--- src/rtl/riscv_multicycle_ctrl.sv ---
// Multicycle RV32I control FSM: fetch/decode/execute/memory/writeback sequencing,
// memory wait timeout, illegal-instruction trap and retired-instruction counter.
module riscv_multicycle_ctrl #(
  parameter int TIMEOUT = 15
) (
  input  logic        clk,
  input  logic        rst_n,
  input  logic        start,
  input  logic [31:0] instr,
  input  logic        mem_ready,
  input  logic        branch_taken,
  output logic        ir_we,
  output logic        pc_we,
  output logic        rf_we,
  output logic        pc_sel,
  output logic        mem_req,
  output logic        mem_we,
  output logic [1:0]  mem_size,
  output logic [1:0]  alu_src_a,
  output logic [1:0]  alu_src_b,
  output logic [3:0]  alu_op,
  output logic [1:0]  wb_sel,
  output logic [2:0]  state,
  output logic        retire,
  output logic [31:0] instret,
  output logic        illegal,
  output logic        timeout
);

  // state | meaning
  // IDLE  | waiting for start
  // FETCH | instruction read, waiting for mem_ready
  // DECODE| legality check of the latched instruction
  // EXECUTE| ALU work; branches retire here
  // MEMORY| load/store access; stores retire here
  // WRITEBACK| register write, PC update, retire
  // TRAP  | absorbing error state until reset
  typedef enum logic [2:0] {
    S_IDLE      = 3'd0,
    S_FETCH     = 3'd1,
    S_DECODE    = 3'd2,
    S_EXECUTE   = 3'd3,
    S_MEMORY    = 3'd4,
    S_WRITEBACK = 3'd5,
    S_TRAP      = 3'd6
  } state_t;

  localparam int CW = $clog2(TIMEOUT + 1);

  state_t        st;
  logic [CW-1:0] wait_cnt;

  logic [6:0] opcode;
  logic [2:0] funct3;
  logic [6:0] funct7;
  logic [4:0] rd;
  logic       unused_rs_bits;

  assign opcode         = instr[6:0];
  assign funct3         = instr[14:12];
  assign funct7         = instr[31:25];
  assign rd             = instr[11:7];
  assign unused_rs_bits = ^instr[24:15];

  logic is_reg, is_imm, is_load, is_store, is_branch, is_jal, is_jalr, is_lui, is_auipc;
  assign is_reg    = (opcode == 7'b0110011);
  assign is_imm    = (opcode == 7'b0010011);
  assign is_load   = (opcode == 7'b0000011);
  assign is_store  = (opcode == 7'b0100011);
  assign is_branch = (opcode == 7'b1100011);
  assign is_jal    = (opcode == 7'b1101111);
  assign is_jalr   = (opcode == 7'b1100111);
  assign is_lui    = (opcode == 7'b0110111);
  assign is_auipc  = (opcode == 7'b0010111);

  logic bad_instr;
  always_comb begin
    bad_instr = 1'b0;
    if (is_load)
      bad_instr = (funct3 == 3'd3) || (funct3 == 3'd6) || (funct3 == 3'd7);
    else if (is_store)
      bad_instr = (funct3 > 3'd2);
    else if (is_branch)
      bad_instr = (funct3 == 3'd2) || (funct3 == 3'd3);
    else if (is_jalr)
      bad_instr = (funct3 != 3'd0);
    else if (is_reg)
      bad_instr = !((funct7 == 7'h00) || (funct7 == 7'h20 && (funct3 == 3'd0 || funct3 == 3'd5)));
    else if (is_imm)
      bad_instr = (funct3 == 3'd5 && funct7 != 7'h00 && funct7 != 7'h20) ||
                  (funct3 == 3'd1 && funct7 != 7'h00);
    else if (!(is_jal || is_lui || is_auipc))
      bad_instr = 1'b1;
  end

  logic wait_tc;
  assign wait_tc = (wait_cnt == CW'(TIMEOUT - 1));

  // Strobes are decoded from state and the latched instruction; ir_we, store
  // retire and branch pc_sel also follow the same-cycle mem_ready/branch_taken.
  always_comb begin
    ir_we     = 1'b0;
    rf_we     = 1'b0;
    pc_sel    = 1'b0;
    mem_req   = 1'b0;
    mem_we    = 1'b0;
    mem_size  = 2'd0;
    alu_src_a = 2'd0;
    alu_src_b = 2'd0;
    alu_op    = 4'd0;
    wb_sel    = 2'd0;
    retire    = 1'b0;
    if (st == S_DECODE || st == S_EXECUTE || st == S_MEMORY || st == S_WRITEBACK) begin
      if (is_reg)
        alu_op = {funct7[5], funct3};
      else if (is_imm)
        alu_op = {funct7[5] & (funct3 == 3'd5), funct3};
      if (is_lui) begin
        alu_src_a = 2'd2;
        alu_src_b = 2'd1;
      end else if (is_auipc || is_jal || is_branch) begin
        alu_src_a = 2'd1;
        alu_src_b = 2'd1;
      end else if (!is_reg) begin
        alu_src_b = 2'd1;
      end
    end
    case (st)
      S_FETCH: begin
        mem_req  = 1'b1;
        mem_size = 2'd2;
        ir_we    = mem_ready;
      end
      S_EXECUTE: begin
        if (is_branch) begin
          retire = 1'b1;
          pc_sel = branch_taken;
        end
      end
      S_MEMORY: begin
        mem_req  = 1'b1;
        mem_we   = is_store;
        mem_size = funct3[1:0];
        retire   = is_store & mem_ready;
      end
      S_WRITEBACK: begin
        retire = 1'b1;
        rf_we  = (rd != 5'd0);
        pc_sel = is_jal | is_jalr;
        if (is_jal || is_jalr)
          wb_sel = 2'd2;
        else if (is_load)
          wb_sel = 2'd1;
      end
      default: ;
    endcase
  end

  assign pc_we = retire;
  assign state = st;

  always_ff @(posedge clk or negedge rst_n) begin
    if (!rst_n) begin
      st       <= S_IDLE;
      wait_cnt <= '0;
      instret  <= '0;
      illegal  <= 1'b0;
      timeout  <= 1'b0;
    end else begin
      wait_cnt <= '0;
      if (retire)
        instret <= instret + 32'd1;
      case (st)
        S_IDLE:
          if (start) st <= S_FETCH;
        S_FETCH, S_MEMORY: begin
          if (mem_ready) begin
            if (st == S_FETCH)
              st <= S_DECODE;
            else if (is_load)
              st <= S_WRITEBACK;
            else
              st <= start ? S_FETCH : S_IDLE;
          end else if (wait_tc) begin
            st      <= S_TRAP;
            timeout <= 1'b1;
          end else begin
            wait_cnt <= wait_cnt + 1'b1;
          end
        end
        S_DECODE: begin
          if (bad_instr) begin
            st      <= S_TRAP;
            illegal <= 1'b1;
          end else begin
            st <= S_EXECUTE;
          end
        end
        S_EXECUTE: begin
          if (is_load || is_store)
            st <= S_MEMORY;
          else if (is_branch)
            st <= start ? S_FETCH : S_IDLE;
          else
            st <= S_WRITEBACK;
        end
        S_WRITEBACK:
          st <= start ? S_FETCH : S_IDLE;
        S_TRAP:
          st <= S_TRAP;
        default:
          st <= S_IDLE;
      endcase
    end
  end

endmodule

--- config.mk ---
export PLATFORM = ihp-sg13g2
export DESIGN_NAME = riscv_multicycle_ctrl
export DESIGN_NICKNAME = d
export VERILOG_FILES = /design/src/rtl/riscv_multicycle_ctrl.sv
export SDC_FILE = /design/constraint.sdc
export NUM_CORES = 1
export LEC_CHECK = 0
export BUFFER_PORTS_ARGS = -buffer_cell sg13g2_buf_2
export CORE_MARGIN = 30
export CORE_UTILIZATION = 40
export DETAILED_ROUTE_END_ITERATION = 6
export GPL_ROUTABILITY_DRIVEN = 0
export HOLD_SLACK_MARGIN = 0.06
export PLACE_DENSITY_LB_ADDON = 0.05
export SYNTH_ARGS = -nofsm -noshare
export SYNTH_HDL_FRONTEND = slang
export SYNTH_SLANG_ARGS = --single-unit
--- constraint.sdc ---
create_clock -name clk -period 4.54 [get_ports clk]
set_input_delay 0.908 -clock clk [delete_from_list [all_inputs] [get_ports clk]]
set_output_delay 0.908 -clock clk [all_outputs]
set_load 0.005 [all_outputs]
Word level (Yosys, flattened, before mapping)
Cells that the tools add are included.
Widths: inputs -> output; s select.
- flip-flop bits (word level): 41
- bits in latches: 0
- RAM bits: 0
- ROM bits: 0
- output and inout bits: 56
- memories: 0
- add/subtract/negate cells: 2
- multipliers: 0
- divide/modulo/power cells: 0
- magnitude comparators: 1
- equality and inequality tests: 26
- shift-type cells: 0
- mux-type cells: 42
- bitwise operators: 4
- reduce and logical (&&, ||, !) cells: 30
- operator list (operator ; number):
    $add 32x1->32 const B ; 1
    $eq 7x6->1 const B ; 4
    $mux 3 ; 8
    $mux 4 ; 6
    $eq 7x7->1 const B ; 3
    $mux 1 ; 20
    $eq 3x3->1 const B ; 6
    $pmux 3 s6 ; 1
    $logic_or 1x1->1 ; 15
    $eq 7x5->1 const B ; 2
    $eq 3x2->1 const B ; 4
    $mux 2 ; 4
    $eq 7x2->1 const B ; 1
    $logic_not 7->1 ; 1
    $ne 7x6->1 const B ; 1
    $reduce_bool 7->1 ; 1
    $eq 3x1->1 const B ; 2
    $logic_not 3->1 ; 2
    $reduce_bool 5->1 ; 1
    $add 4x1->4 const B ; 1
    $eq 4x4->1 const B ; 1
    $logic_and 1x1->1 ; 4
    $pmux 2 s2 ; 1
    $reduce_and 2->1 ; 2
    12 further kinds ; 13

Depth between registers and ports, before layout
Gate-level depths: netlist of run 1.
- depth after elaboration: 12
- depth in mapped cells: 9
- depth with buffers taken out: 6

Worst setup path before layout of run 1
OpenSTA, ideal clock, no wires.
- kind: in2out
- from: input instr[4]
- to: output retire
- data arrival time: 1.694 ns
- data required time: 3.632 ns
- setup slack: 1.938 ns
- cell stages on the path: 6
- path buffers: 2
- cells stage by stage: nand3b_1 -> nor4_2 -> a221oi_1 -> buf_4 -> inv_1 -> buf_1
- word-level cells in the longest chain between the ends: 3
- elaborated cells between the ends (all ways): 5
- classes of those cells: eq/ne: 2; mux: 2; bitwise: 1
- ends and longest elaborated chain (what ; line ; source):
    start, declared ; 9 ; input logic [31:0] instr,
    $eq 7x6->1 / $eq 7x7->1 (equally long branches) ; 69, 70 ;
    $and 1x1->1 / $mux 1 (equally long branches) ; 144, 135 ;
    $pmux 1 s3 (*) ; 128 ; case (st)
    end, declared ; 24 ; output logic retire,
Mark *: on every way between the ends. The rest lies on a longest branch, timed or not.

Final worst setup path of run 1
Ends and elaborated chain as after synthesis.

==> metrics.md, run 1 <==
| Metric | Value |
|---|---|
| Fillers | `631` |
| First-pass DRT Iterations | `4` |
| Fin crit period | `3.02 ns` |
| Core area | `10400 um^2` |
| Max VDD drop | `0.00247 V` |
| Routed WL | `9510 um` |
| Commonest cells after routing, fill and taps aside | `buf_2 (81), dfrbpq_1 (41), xnor2_1 (28), inv_1 (25), nand2_1 (24)` |
| Setup Buffers After CTS | `0` |
| CP max stage delay | `0.32 ns` |
| Clock Latency Late Sink | `0.22 ns` |
| Highest metal used | `Metal4` |
| Hold slack | `0.281 ns` |
| Drt drc | `0` |
| Routed wl Metal4 | `91 um` |
| Power Density | `181 nW/um^2` |
| Kind of critical path | `primary input to primary output` |
| Lkg Pwr | `350 nW` |
| CP cell instances | `buf_2, nand3b_1, nor4_2, a221oi_1, inv_1, buf_2` |
| Initial antenna violation count | `0` |
| Largest net degree at the start of global routing | `9` |
| Hold Violations, Final | `0` |
| Net count after synthesis | `295` |
| Cell row count | `27` |
| Buffers and inverters on the worst path | `3` |
| Routed Antenna Nets | `0` |
| Inserted Diodes | `0` |
| Total of max-cap violations | `0` |
| Worst slew margin | `78.0%` |
| Starting Density | `40.6%` |
| Via count | `2003` |
| Area Overhead vs Synth | `21.5%` |
| Setup TNS | `0 ns` |
| Overall Global Routing Usage | `4.90%` |
| Setup Skew | `0.00374 ns` |
| Status | `complete, no violations` |
| Clock Path Buffers | `2` |
| First-pass GRT wire length | `14400 um` |
| Most frequent CP cell | `buf_2` |
| TritonCTS Buffers | `9` |
| Clock root buffer | `buf_4` |
| CP Capture Type | `primary output` |
| CTS tree | `done` |
| RSZ-0062 raised after global routing | `no` |
| Top Family by Delay on Critical Path | `simple AND/OR/NAND/NOR gates` |
| Commonest non-fill, non-tap cell in the layout | `buf_2` |
| Die X | `163 um` |
| Multi-input logic area | `2030 um^2` |
| Die Area | `26500 um^2` |
| Metal2 WL | `5390 um` |
| Sequential fraction of the synthesis area | `47.4%` |
| DR WL Metal3 | `4030 um` |
| N_taps | `0` |
| Critical path launch point type | `primary input` |
| Share of cells above drive strength 1 | `27.3%` |
| Top Ports | `93` |
| CP arrival | `2.11 ns` |
| Gr ovfl total | `0` |
| Post-synthesis cell type count | `33` |
| Largest area contributor in the netlist | `dfrbpq_1` |
| CTS resizes | `0` |
| Top-area cell type share of the netlist area | `47.4%` |
| CTS H-tree lvls | `3` |
| Routed len/inst | `26.5 um` |
| Final setup fails | `0` |
| Count of input and output buffers | `81` |
| Seq cells post-synth | `41` |
| Worst-path clk slew | `0.04 ns` |
| Hold_buf cts | `0` |
| Critical path's slowest cell | `a221oi_1` |
| Fmax | `331 MHz` |
| PnR worst setup slack | `1.52 ns` |
| Critical path fanouts, max | `6` |
| Fin. max-slew vios | `0` |
| Main area contributors after synthesis | `dfrbpq_1 (47%), xnor2_1 (9.6%), nand2_1 (4.1%), nand4_1 (3.1%), xor2_1 (3.1%)` |
| Syn Area/Cell | `16.4 um^2` |
| Least-Margin Pin Slew | `0.551 ns` |
| Final #Nets | `391` |
| Mapped Area | `4240 um^2` |
| DP Wirelength | `7900 um` |
| Via density per instance | `5.58` |
| Synth Warn # | `1` |
| Reg area | `2010 um^2` |
| Vias in the first global route | `2108` |
| Die Span Y | `163 um` |
| Worst EP required | `3.63 ns` |
| Cells after synthesis | `258` |
| Initial drt markers | `109` |
| Dpl ws | `1.52 ns` |
| Max-fanout violation count | `0` |
| Class of the worst hold path | `flip-flop to flip-flop` |
| CTS sink cnt | `41` |
| Fin crit share | `66.5%` |
## where the power goes
part | total, mW | internal (mW) | switching, mW
sequential | 0.564 | 0.534 | 0.0295
clock | 0.158 | 0.0773 | 0.0806
combinational | 0.210 | 0.0950 | 0.115
## metrics by stage
step | std cells | utilization [%] | power, mW | instance area, um^2
floorplan | 258 | - | 0.686 | 4240
global placement | 343 | 47.7 | 0.782 | 4980
detailed placement | 343 | 47.7 | 0.784 | 4980
CTS | 359 | 49.3 | 0.946 | 5150
global route | 359 | 49.3 | 0.985 | 5150
finish | 359 | 49.3 | 0.932 | 5150
## flip-flops by register name, indices dropped and copies added (netlist names)
register	count
timeout	1
illegal	1
state	3
wait_cnt	4
instret	32
## final cells by class
class	instances	share of cell area, %
Clock inverter	7	0.740
Clock buffer	9	2.54
Sequential cell	41	39.0
Multi-Input combinational cell	188	39.4
Inverter	18	1.90
Tie cell	1	0.141
Timing Repair Buffer	95	16.3
## final timing paths
check / start / endpoint / slack, ns / cells after the start
setup / recovery: instr[4] / retire / 1.52 / 6
min in group asynchronous: rst_n / instret[10]$_DFFE_PN0P_ / 0.85 / 1
hold reg to reg: instret[31]$_DFFE_PN0P_ / instret[31]$_DFFE_PN0P_ / 0.28 / 1
setup reg to reg: instret[9]$_DFFE_PN0P_ / instret[30]$_DFFE_PN0P_ / 2.86 / 6
max in group asynchronous: rst_n / wait_cnt[3]$_DFF_PN0_ / 2.94 / 4
hold / removal: instret[31]$_DFFE_PN0P_ / instret[31]$_DFFE_PN0P_ / 0.28 / 1
## metal layers
metal,vias up,GRT usage (%)
Metal1,1113,-
Metal2,866,12.5
Metal3,24,7.67
Metal4,0,0
Metal5,-,0
## logic make-up (layout without fill, tap and decap cells)
| family | count (synthesis) | count (layout) | synth area share, % |
|---|---|---|---|
| XOR/XNOR | 37 | 37 | 12.7 |
| AND/OR/NAND/NOR | 123 | 123 | 28.6 |
| buffers and inverters | 28 | 129 | 4.58 |
| other | 1 | 1 | 0.171 |
| flip-flops | 41 | 41 | 47.4 |
| AO/OA/AOI/OAI | 28 | 28 | 6.59 |
## Yosys cell counts
library cell	instances
nor2_1	15
xnor2_1	28
nand2_1	24
nand3_1	13
and2_1	7
a21o_1	3
and3_1	6
o21ai_1	13
buf_4	3
and4_1	5
nand3b_1	2
inv_1	18
buf_1	6
or3_1	2
or4_1	1
nand4_1	12
dfrbpq_1	41
nor3_2	1
nor4_1	8
a221oi_1	2
buf_2	1
nor3_1	6
nand2b_1	6
a21oi_1	8
or2_2	1
or2_1	3
a22oi_1	2
nor2_2	1
nor4_2	3
tielo	1
nor2b_1	5
or3_2	2
xor2_1	9
Note: power is estimated with default switching activity, not from simulation.
==> run 2: changes to the inputs <==
==> constraint.sdc (replaced) <==
create_clock -name clk -period 3.1 [get_ports clk]
set_input_delay 0.62 -clock clk [delete_from_list [all_inputs] [get_ports clk]]
set_output_delay 0.62 -clock clk [all_outputs]
set_load 0.005 [all_outputs]
==> metrics.md, run 2 (synthesized netlist as in run 1, its figures left out) <==
| Metric | Value |
|---|---|
| Clock Path Buffers | `2 (unchanged)` |
| Lkg Pwr | `350 nW (-0.14%)` |
| CP arrival | `1.83 ns (-0.28 ns)` |
| Worst-path clk slew | `0.04 ns (about the same)` |
| Hold Violations, Final | `0 (unchanged)` |
| Fin crit period | `2.45 ns` |
| Setup Skew | `0.00282 ns (-0.000919 ns)` |
| First-pass GRT wire length | `14700 um (+2.1%)` |
| CTS sink cnt | `41 (unchanged)` |
| Max-fanout violation count | `0 (unchanged)` |
| Worst slew margin | `77.6% (-0.40 points)` |
| RR Startpoint | `instret[8]$_DFFE_PN0P_` |
| Core area | `10400 um^2 (unchanged)` |
| Setup Buffers After CTS | `0 (unchanged)` |
| CTS H-tree lvls | `3 (unchanged)` |
| FF-to-FF setup slack | `1.38 ns (-1.48 ns)` |
| Hold path depth | `1 (unchanged)` |
| Commonest cells after routing, fill and taps aside | `buf_2 (81), dfrbpq_1 (41), xnor2_1 (28), inv_1 (25), nand2_1 (24)` |
| Overall Global Routing Usage | `5.03% (+0.13 points)` |
| Routed WL | `9610 um (+1.0%)` |
| Via count | `1981 (-1.1%)` |
| Area Overhead vs Synth | `21.3%` |
| Least-Margin Pin Slew | `0.561 ns (+0.0102 ns)` |
| Share of cells above drive strength 1 | `27.4% (+0.076 points)` |
| Multi-input logic area | `2030 um^2 (unchanged)` |
| Routed len/inst | `26.8 um (+1.3%)` |
| First-pass DRT Iterations | `5 (+1)` |
| N_taps | `0 (unchanged)` |
| Cell row count | `27 (unchanged)` |
| Top Ports | `93 (unchanged)` |
| Max FFs per register | `32 (unchanged)` |
| Final setup fails | `0 (unchanged)` |
| CTS tree | `done` |
| Die Span Y | `163 um (unchanged)` |
| CP Capture Type | `primary output` |
| Initial drt markers | `88 (-19%)` |
| Count of input and output buffers | `81 (unchanged)` |
| Hold_buf cts | `0 (unchanged)` |
| Largest net degree at the start of global routing | `9 (unchanged)` |
| TritonCTS Buffers | `9 (unchanged)` |
| Max VDD drop | `0.00134 V (-46%)` |
| Fillers | `638 (+1.1%)` |
| Hold EP | `instret[31]$_DFFE_PN0P_` |
| Critical path launch point type | `primary input` |
| FF-to-FF End | `instret[30]$_DFFE_PN0P_` |
| Largest Register | `instret` |
| Gr ovfl total | `0 (unchanged)` |
| Final #Nets | `390 (-0.26%)` |
| Reg area | `2010 um^2 (unchanged)` |
| Die Area | `26500 um^2 (unchanged)` |
| Die X | `163 um (unchanged)` |
| Clock root buffer | `buf_4` |
| Clock Latency Late Sink | `0.23 ns (about the same)` |
| Setup TNS | `0 ns (unchanged)` |
| RSZ-0062 raised after global routing | `no` |
| Starting Density | `40.6% (unchanged)` |
| Kind of critical path | `primary input to primary output` |
| Total of max-cap violations | `0 (unchanged)` |
| DP Wirelength | `7900 um (about the same)` |
| Status | `complete, no violations` |
| CTS resizes | `0 (unchanged)` |
| Fin crit share | `79.0%` |
| Min-Delay Startpoint | `instret[31]$_DFFE_PN0P_` |
| Worst EP required | `2.48 ns (-1.15 ns)` |
| Power Density | `266 nW/um^2 (+47%)` |
| Fin. max-slew vios | `0 (unchanged)` |
| Hold slack | `0.283 ns (+0.00197 ns)` |
| Via density per instance | `5.53 (-0.82%)` |
| Commonest non-fill, non-tap cell in the layout | `buf_2` |
| R2R cell count | `6 (unchanged)` |
| Vias in the first global route | `2169 (+2.9%)` |
| Fmax | `408 MHz` |
| Class of the worst hold path | `flip-flop to flip-flop` |
| Initial antenna violation count | `0 (unchanged)` |
| Critical path fanouts, max | `6 (unchanged)` |
| Drt drc | `0 (unchanged)` |
| Routed Antenna Nets | `0 (unchanged)` |
| Inserted Diodes | `0 (unchanged)` |
[run 2: metrics by stage]
stage | worst slack (ns) | total power, mW | area [um^2] | util, % | cells
5_1_grt | 0.519 | 1.44 | 5140 | 49.2 | 358
3_5_place_dp | 0.630 | 1.14 | 4970 | 47.6 | 342
4_1_cts | 0.632 | 1.39 | 5140 | 49.2 | 358
2_1_floorplan | 1.07 | 1.01 | 4240 | - | 258
6_report | 0.650 | 1.36 | 5140 | 49.2 | 358
3_3_place_gp | 0.648 | 1.14 | 4970 | 47.6 | 342
[run 2: how the worst max path moves through the flow]
stage,from,endpoint,cells past startpoint
after floorplan,instr[4],retire,6
after global placement,instr[4],pc_we,6
after detailed placement,instr[4],pc_we,6
after CTS,instr[4],pc_we,6
after global routing,instr[4],pc_we,6
final,instr[4],retire,6
[run 2: final cells by class]
class / instances / share of cell area [%]
clock buffers: 9 / 2.54
clock inverters: 7 / 0.742
inverters: 18 / 1.91
multi-input cells: 188 / 39.4
flip-flops and latches: 41 / 39.1
tie cells: 1 / 0.141
repair buffers: 94 / 16.1
[run 2: report_power, final]
group / switching (mW) / internal (mW)
registers: 0.0459 / 0.782
clock network: 0.125 / 0.113
logic: 0.161 / 0.137
[run 2: routing by layer]
metal / GRT usage (%) / vias to the layer above / wire, um
Metal1: - / 1114 / -
Metal4: 0 / 0 / 42
Metal2: 13.3 / 854 / 5510
Metal3: 7.46 / 13 / 4060
Metal5: 0 / - / 0
[run 2: critical path: stages]
cell and delay [ns]:
buf_2 0.07, nand3b_1 0.27, nor4_2 0.24, a221oi_1 0.32
inv_1 0.18, buf_2 0.13
==> run 3: changes to the inputs <==
==> constraint.sdc (replaced) <==
create_clock -name clk -period 2.23 [get_ports clk]
set_input_delay 0.446 -clock clk [delete_from_list [all_inputs] [get_ports clk]]
set_output_delay 0.446 -clock clk [all_outputs]
set_load 0.005 [all_outputs]
==> metrics.md, run 3 (synthesized netlist as in run 1, its figures left out) <==
| Metric | Value |
|---|---|
| Critical path's slowest cell | `a221oi_1` |
| Hold_buf cts | `0 (unchanged)` |
| Crit path capture | `pc_we` |
| Class of the worst hold path | `flip-flop to flip-flop` |
| N_taps | `0 (unchanged)` |
| Largest Register | `instret` |
| Core area | `10400 um^2 (unchanged)` |
| Critical path fanouts, max | `5 (-1)` |
| Die Area | `26500 um^2 (unchanged)` |
| CP max stage delay | `0.25 ns (-0.07 ns)` |
| Setup Skew | `0.00447 ns (+0.00164 ns)` |
| Final design utilization | `49.6% (+0.35 points)` |
| CTS sink cnt | `41 (unchanged)` |
| Die X | `163 um (unchanged)` |
| Placed cell count | `347 (+1.5%)` |
| Initial antenna violation count | `0 (unchanged)` |
| Inserted Diodes | `0 (unchanged)` |
| Most frequent CP cell | `buf_2` |
| Fin area | `5170 um^2 (+0.71%)` |
| Vias in the first global route | `2156 (-0.60%)` |
| Lkg Pwr | `347 nW (-0.97%)` |
| Die Span Y | `163 um (unchanged)` |
| Status | `complete, no violations` |
| Kind of critical path | `primary input to primary output` |
| CP Capture Type | `primary output` |
| CTS H-tree lvls | `3 (unchanged)` |
| Final std cells w/o fill | `363 (+1.4%)` |
| RR Startpoint | `instret[10]$_DFFE_PN0P_` |
| Overall Global Routing Usage | `4.87% (-0.16 points)` |
| Fin crit share | `86.6%` |
| Total power | `1.89 mW (+39%)` |
| Largest net degree at the start of global routing | `9 (unchanged)` |
| Max FFs per register | `32 (unchanged)` |
| Drt drc | `0 (unchanged)` |
| Worst EP required | `1.78 ns (-0.70 ns)` |
| Cell row count | `27 (unchanged)` |
| Gr ovfl total | `0 (unchanged)` |
| Dpl ws | `0.225 ns (-0.405 ns)` |
| R2R cell count | `6 (unchanged)` |
| CTS tree | `done` |
| Top Ports | `93 (unchanged)` |
| Fmax | `518 MHz` |
| Via count | `2006 (+1.3%)` |
| Worst-path clk slew | `0.04 ns (about the same)` |
| Max-fanout violation count | `0 (unchanged)` |
| Via density per instance | `5.53 (-0.13%)` |
| First-pass GRT wire length | `14300 um (-2.7%)` |
| Least-Margin Pin Slew | `0.371 ns (-0.190 ns)` |
| FF-to-FF setup slack | `0.55 ns (-0.83 ns)` |
| Clock Path Buffers | `2 (unchanged)` |
| Hold slack | `0.286 ns (+0.00342 ns)` |
| TritonCTS Buffers | `9 (unchanged)` |
| Clock Latency Late Sink | `0.22 ns (about the same)` |
| Clock root buffer | `buf_4` |
| Power Density | `366 nW/um^2 (+38%)` |
| Initial drt markers | `69 (-22%)` |
| Count of input and output buffers | `81 (unchanged)` |
| RSZ-0062 raised after global routing | `no` |
| Worst slew margin | `85.2% (+7.6 points)` |
| Commonest cells after routing, fill and taps aside | `buf_2 (81), dfrbpq_1 (41), xnor2_1 (28), inv_1 (25), nand2_1 (24)` |
| CTS resizes | `0 (unchanged)` |
| Commonest non-fill, non-tap cell in the layout | `buf_2` |
| DP Area | `5010 um^2 (+0.73%)` |
| Fin. max-slew vios | `0 (unchanged)` |
| Final setup fails | `0 (unchanged)` |
| Fin crit period | `1.93 ns` |
| Max VDD drop | `0.00375 V (+180%)` |
| Share of cells above drive strength 1 | `27.0% (-0.38 points)` |
| Final #Nets | `395 (+1.3%)` |
| Hold Violations, Final | `0 (unchanged)` |
| Routed len/inst | `26.0 um (-3.1%)` |
| Routed WL | `9440 um (-1.7%)` |
| Setup TNS | `0 ns (unchanged)` |
| Setup Buffers After CTS | `0 (unchanged)` |
| CP arrival | `1.48 ns (-0.35 ns)` |
| DP Wirelength | `7890 um (about the same)` |
| Area Overhead vs Synth | `22.1%` |
| PnR worst setup slack | `0.300 ns (-0.350 ns)` |
| First-pass DRT Iterations | `4 (-1)` |
| Total of max-cap violations | `0 (unchanged)` |
| Starting Density | `40.6% (unchanged)` |
| Setup crit start | `instr[4]` |
| CP cell instances | `buf_2, nand3b_1, nor4_2, a221oi_1, inv_1, buf_2` |
| Critical path launch point type | `primary input` |
| FF-to-FF End | `instret[30]$_DFFE_PN0P_` |
| Routed Antenna Nets | `0 (unchanged)` |
## run 3: changes by cell type in the layout (fill, tap and decap cells not counted), sizes merged
| cell | previous run | this run |
|---|---|---|
| buf | 103 | 108 |
## run 3: critical path: cells and delay by family
family	cells	cell delay (ns)
buffers and inverters	3	0.36
AND/OR/NAND/NOR	2	0.43
AO/OA/AOI/OAI	1	0.25
## run 3: area by class of cell
type / count / area, um^2
Clock buffer: 9 / 131
Clock inverter: 7 / 38.1
Fill cell: 645 / 5260
Inverter: 18 / 98.0
Multi-Input combinational cell: 188 / 2030
Sequential cell: 41 / 2010
Tie cell: 1 / 7.26
Timing Repair Buffer: 99 / 865
## run 3: where the power goes
part,total (mW),internal (mW),switching (mW)
Combinational,0.417,0.193,0.224
Clock,0.325,0.158,0.168
Sequential,1.15,1.09,0.0635
Total,1.89,1.44,0.455
## run 3: metal layers
metal / vias to the layer above / wire, um / GRT usage (%)
Metal4: 0 / 16 / 0
Metal2: 879 / 5360 / 12.4
Metal3: 6 / 4060 / 7.65
Metal1: 1121 / - / -
Metal5: - / 0 / 0
## run 3: how the worst min path moves through the flow
stage,from,endpoint,cells after the start
after floorplan,illegal$_DFFE_PN0P_,illegal$_DFFE_PN0P_,2
after global placement,instret[31]$_DFFE_PN0P_,instret[31]$_DFFE_PN0P_,1
after detailed placement,illegal$_DFFE_PN0P_,illegal$_DFFE_PN0P_,2
after CTS,illegal$_DFFE_PN0P_,illegal$_DFFE_PN0P_,2
after global routing,timeout$_DFFE_PN0P_,timeout$_DFFE_PN0P_,1
final,illegal$_DFFE_PN0P_,illegal$_DFFE_PN0P_,2
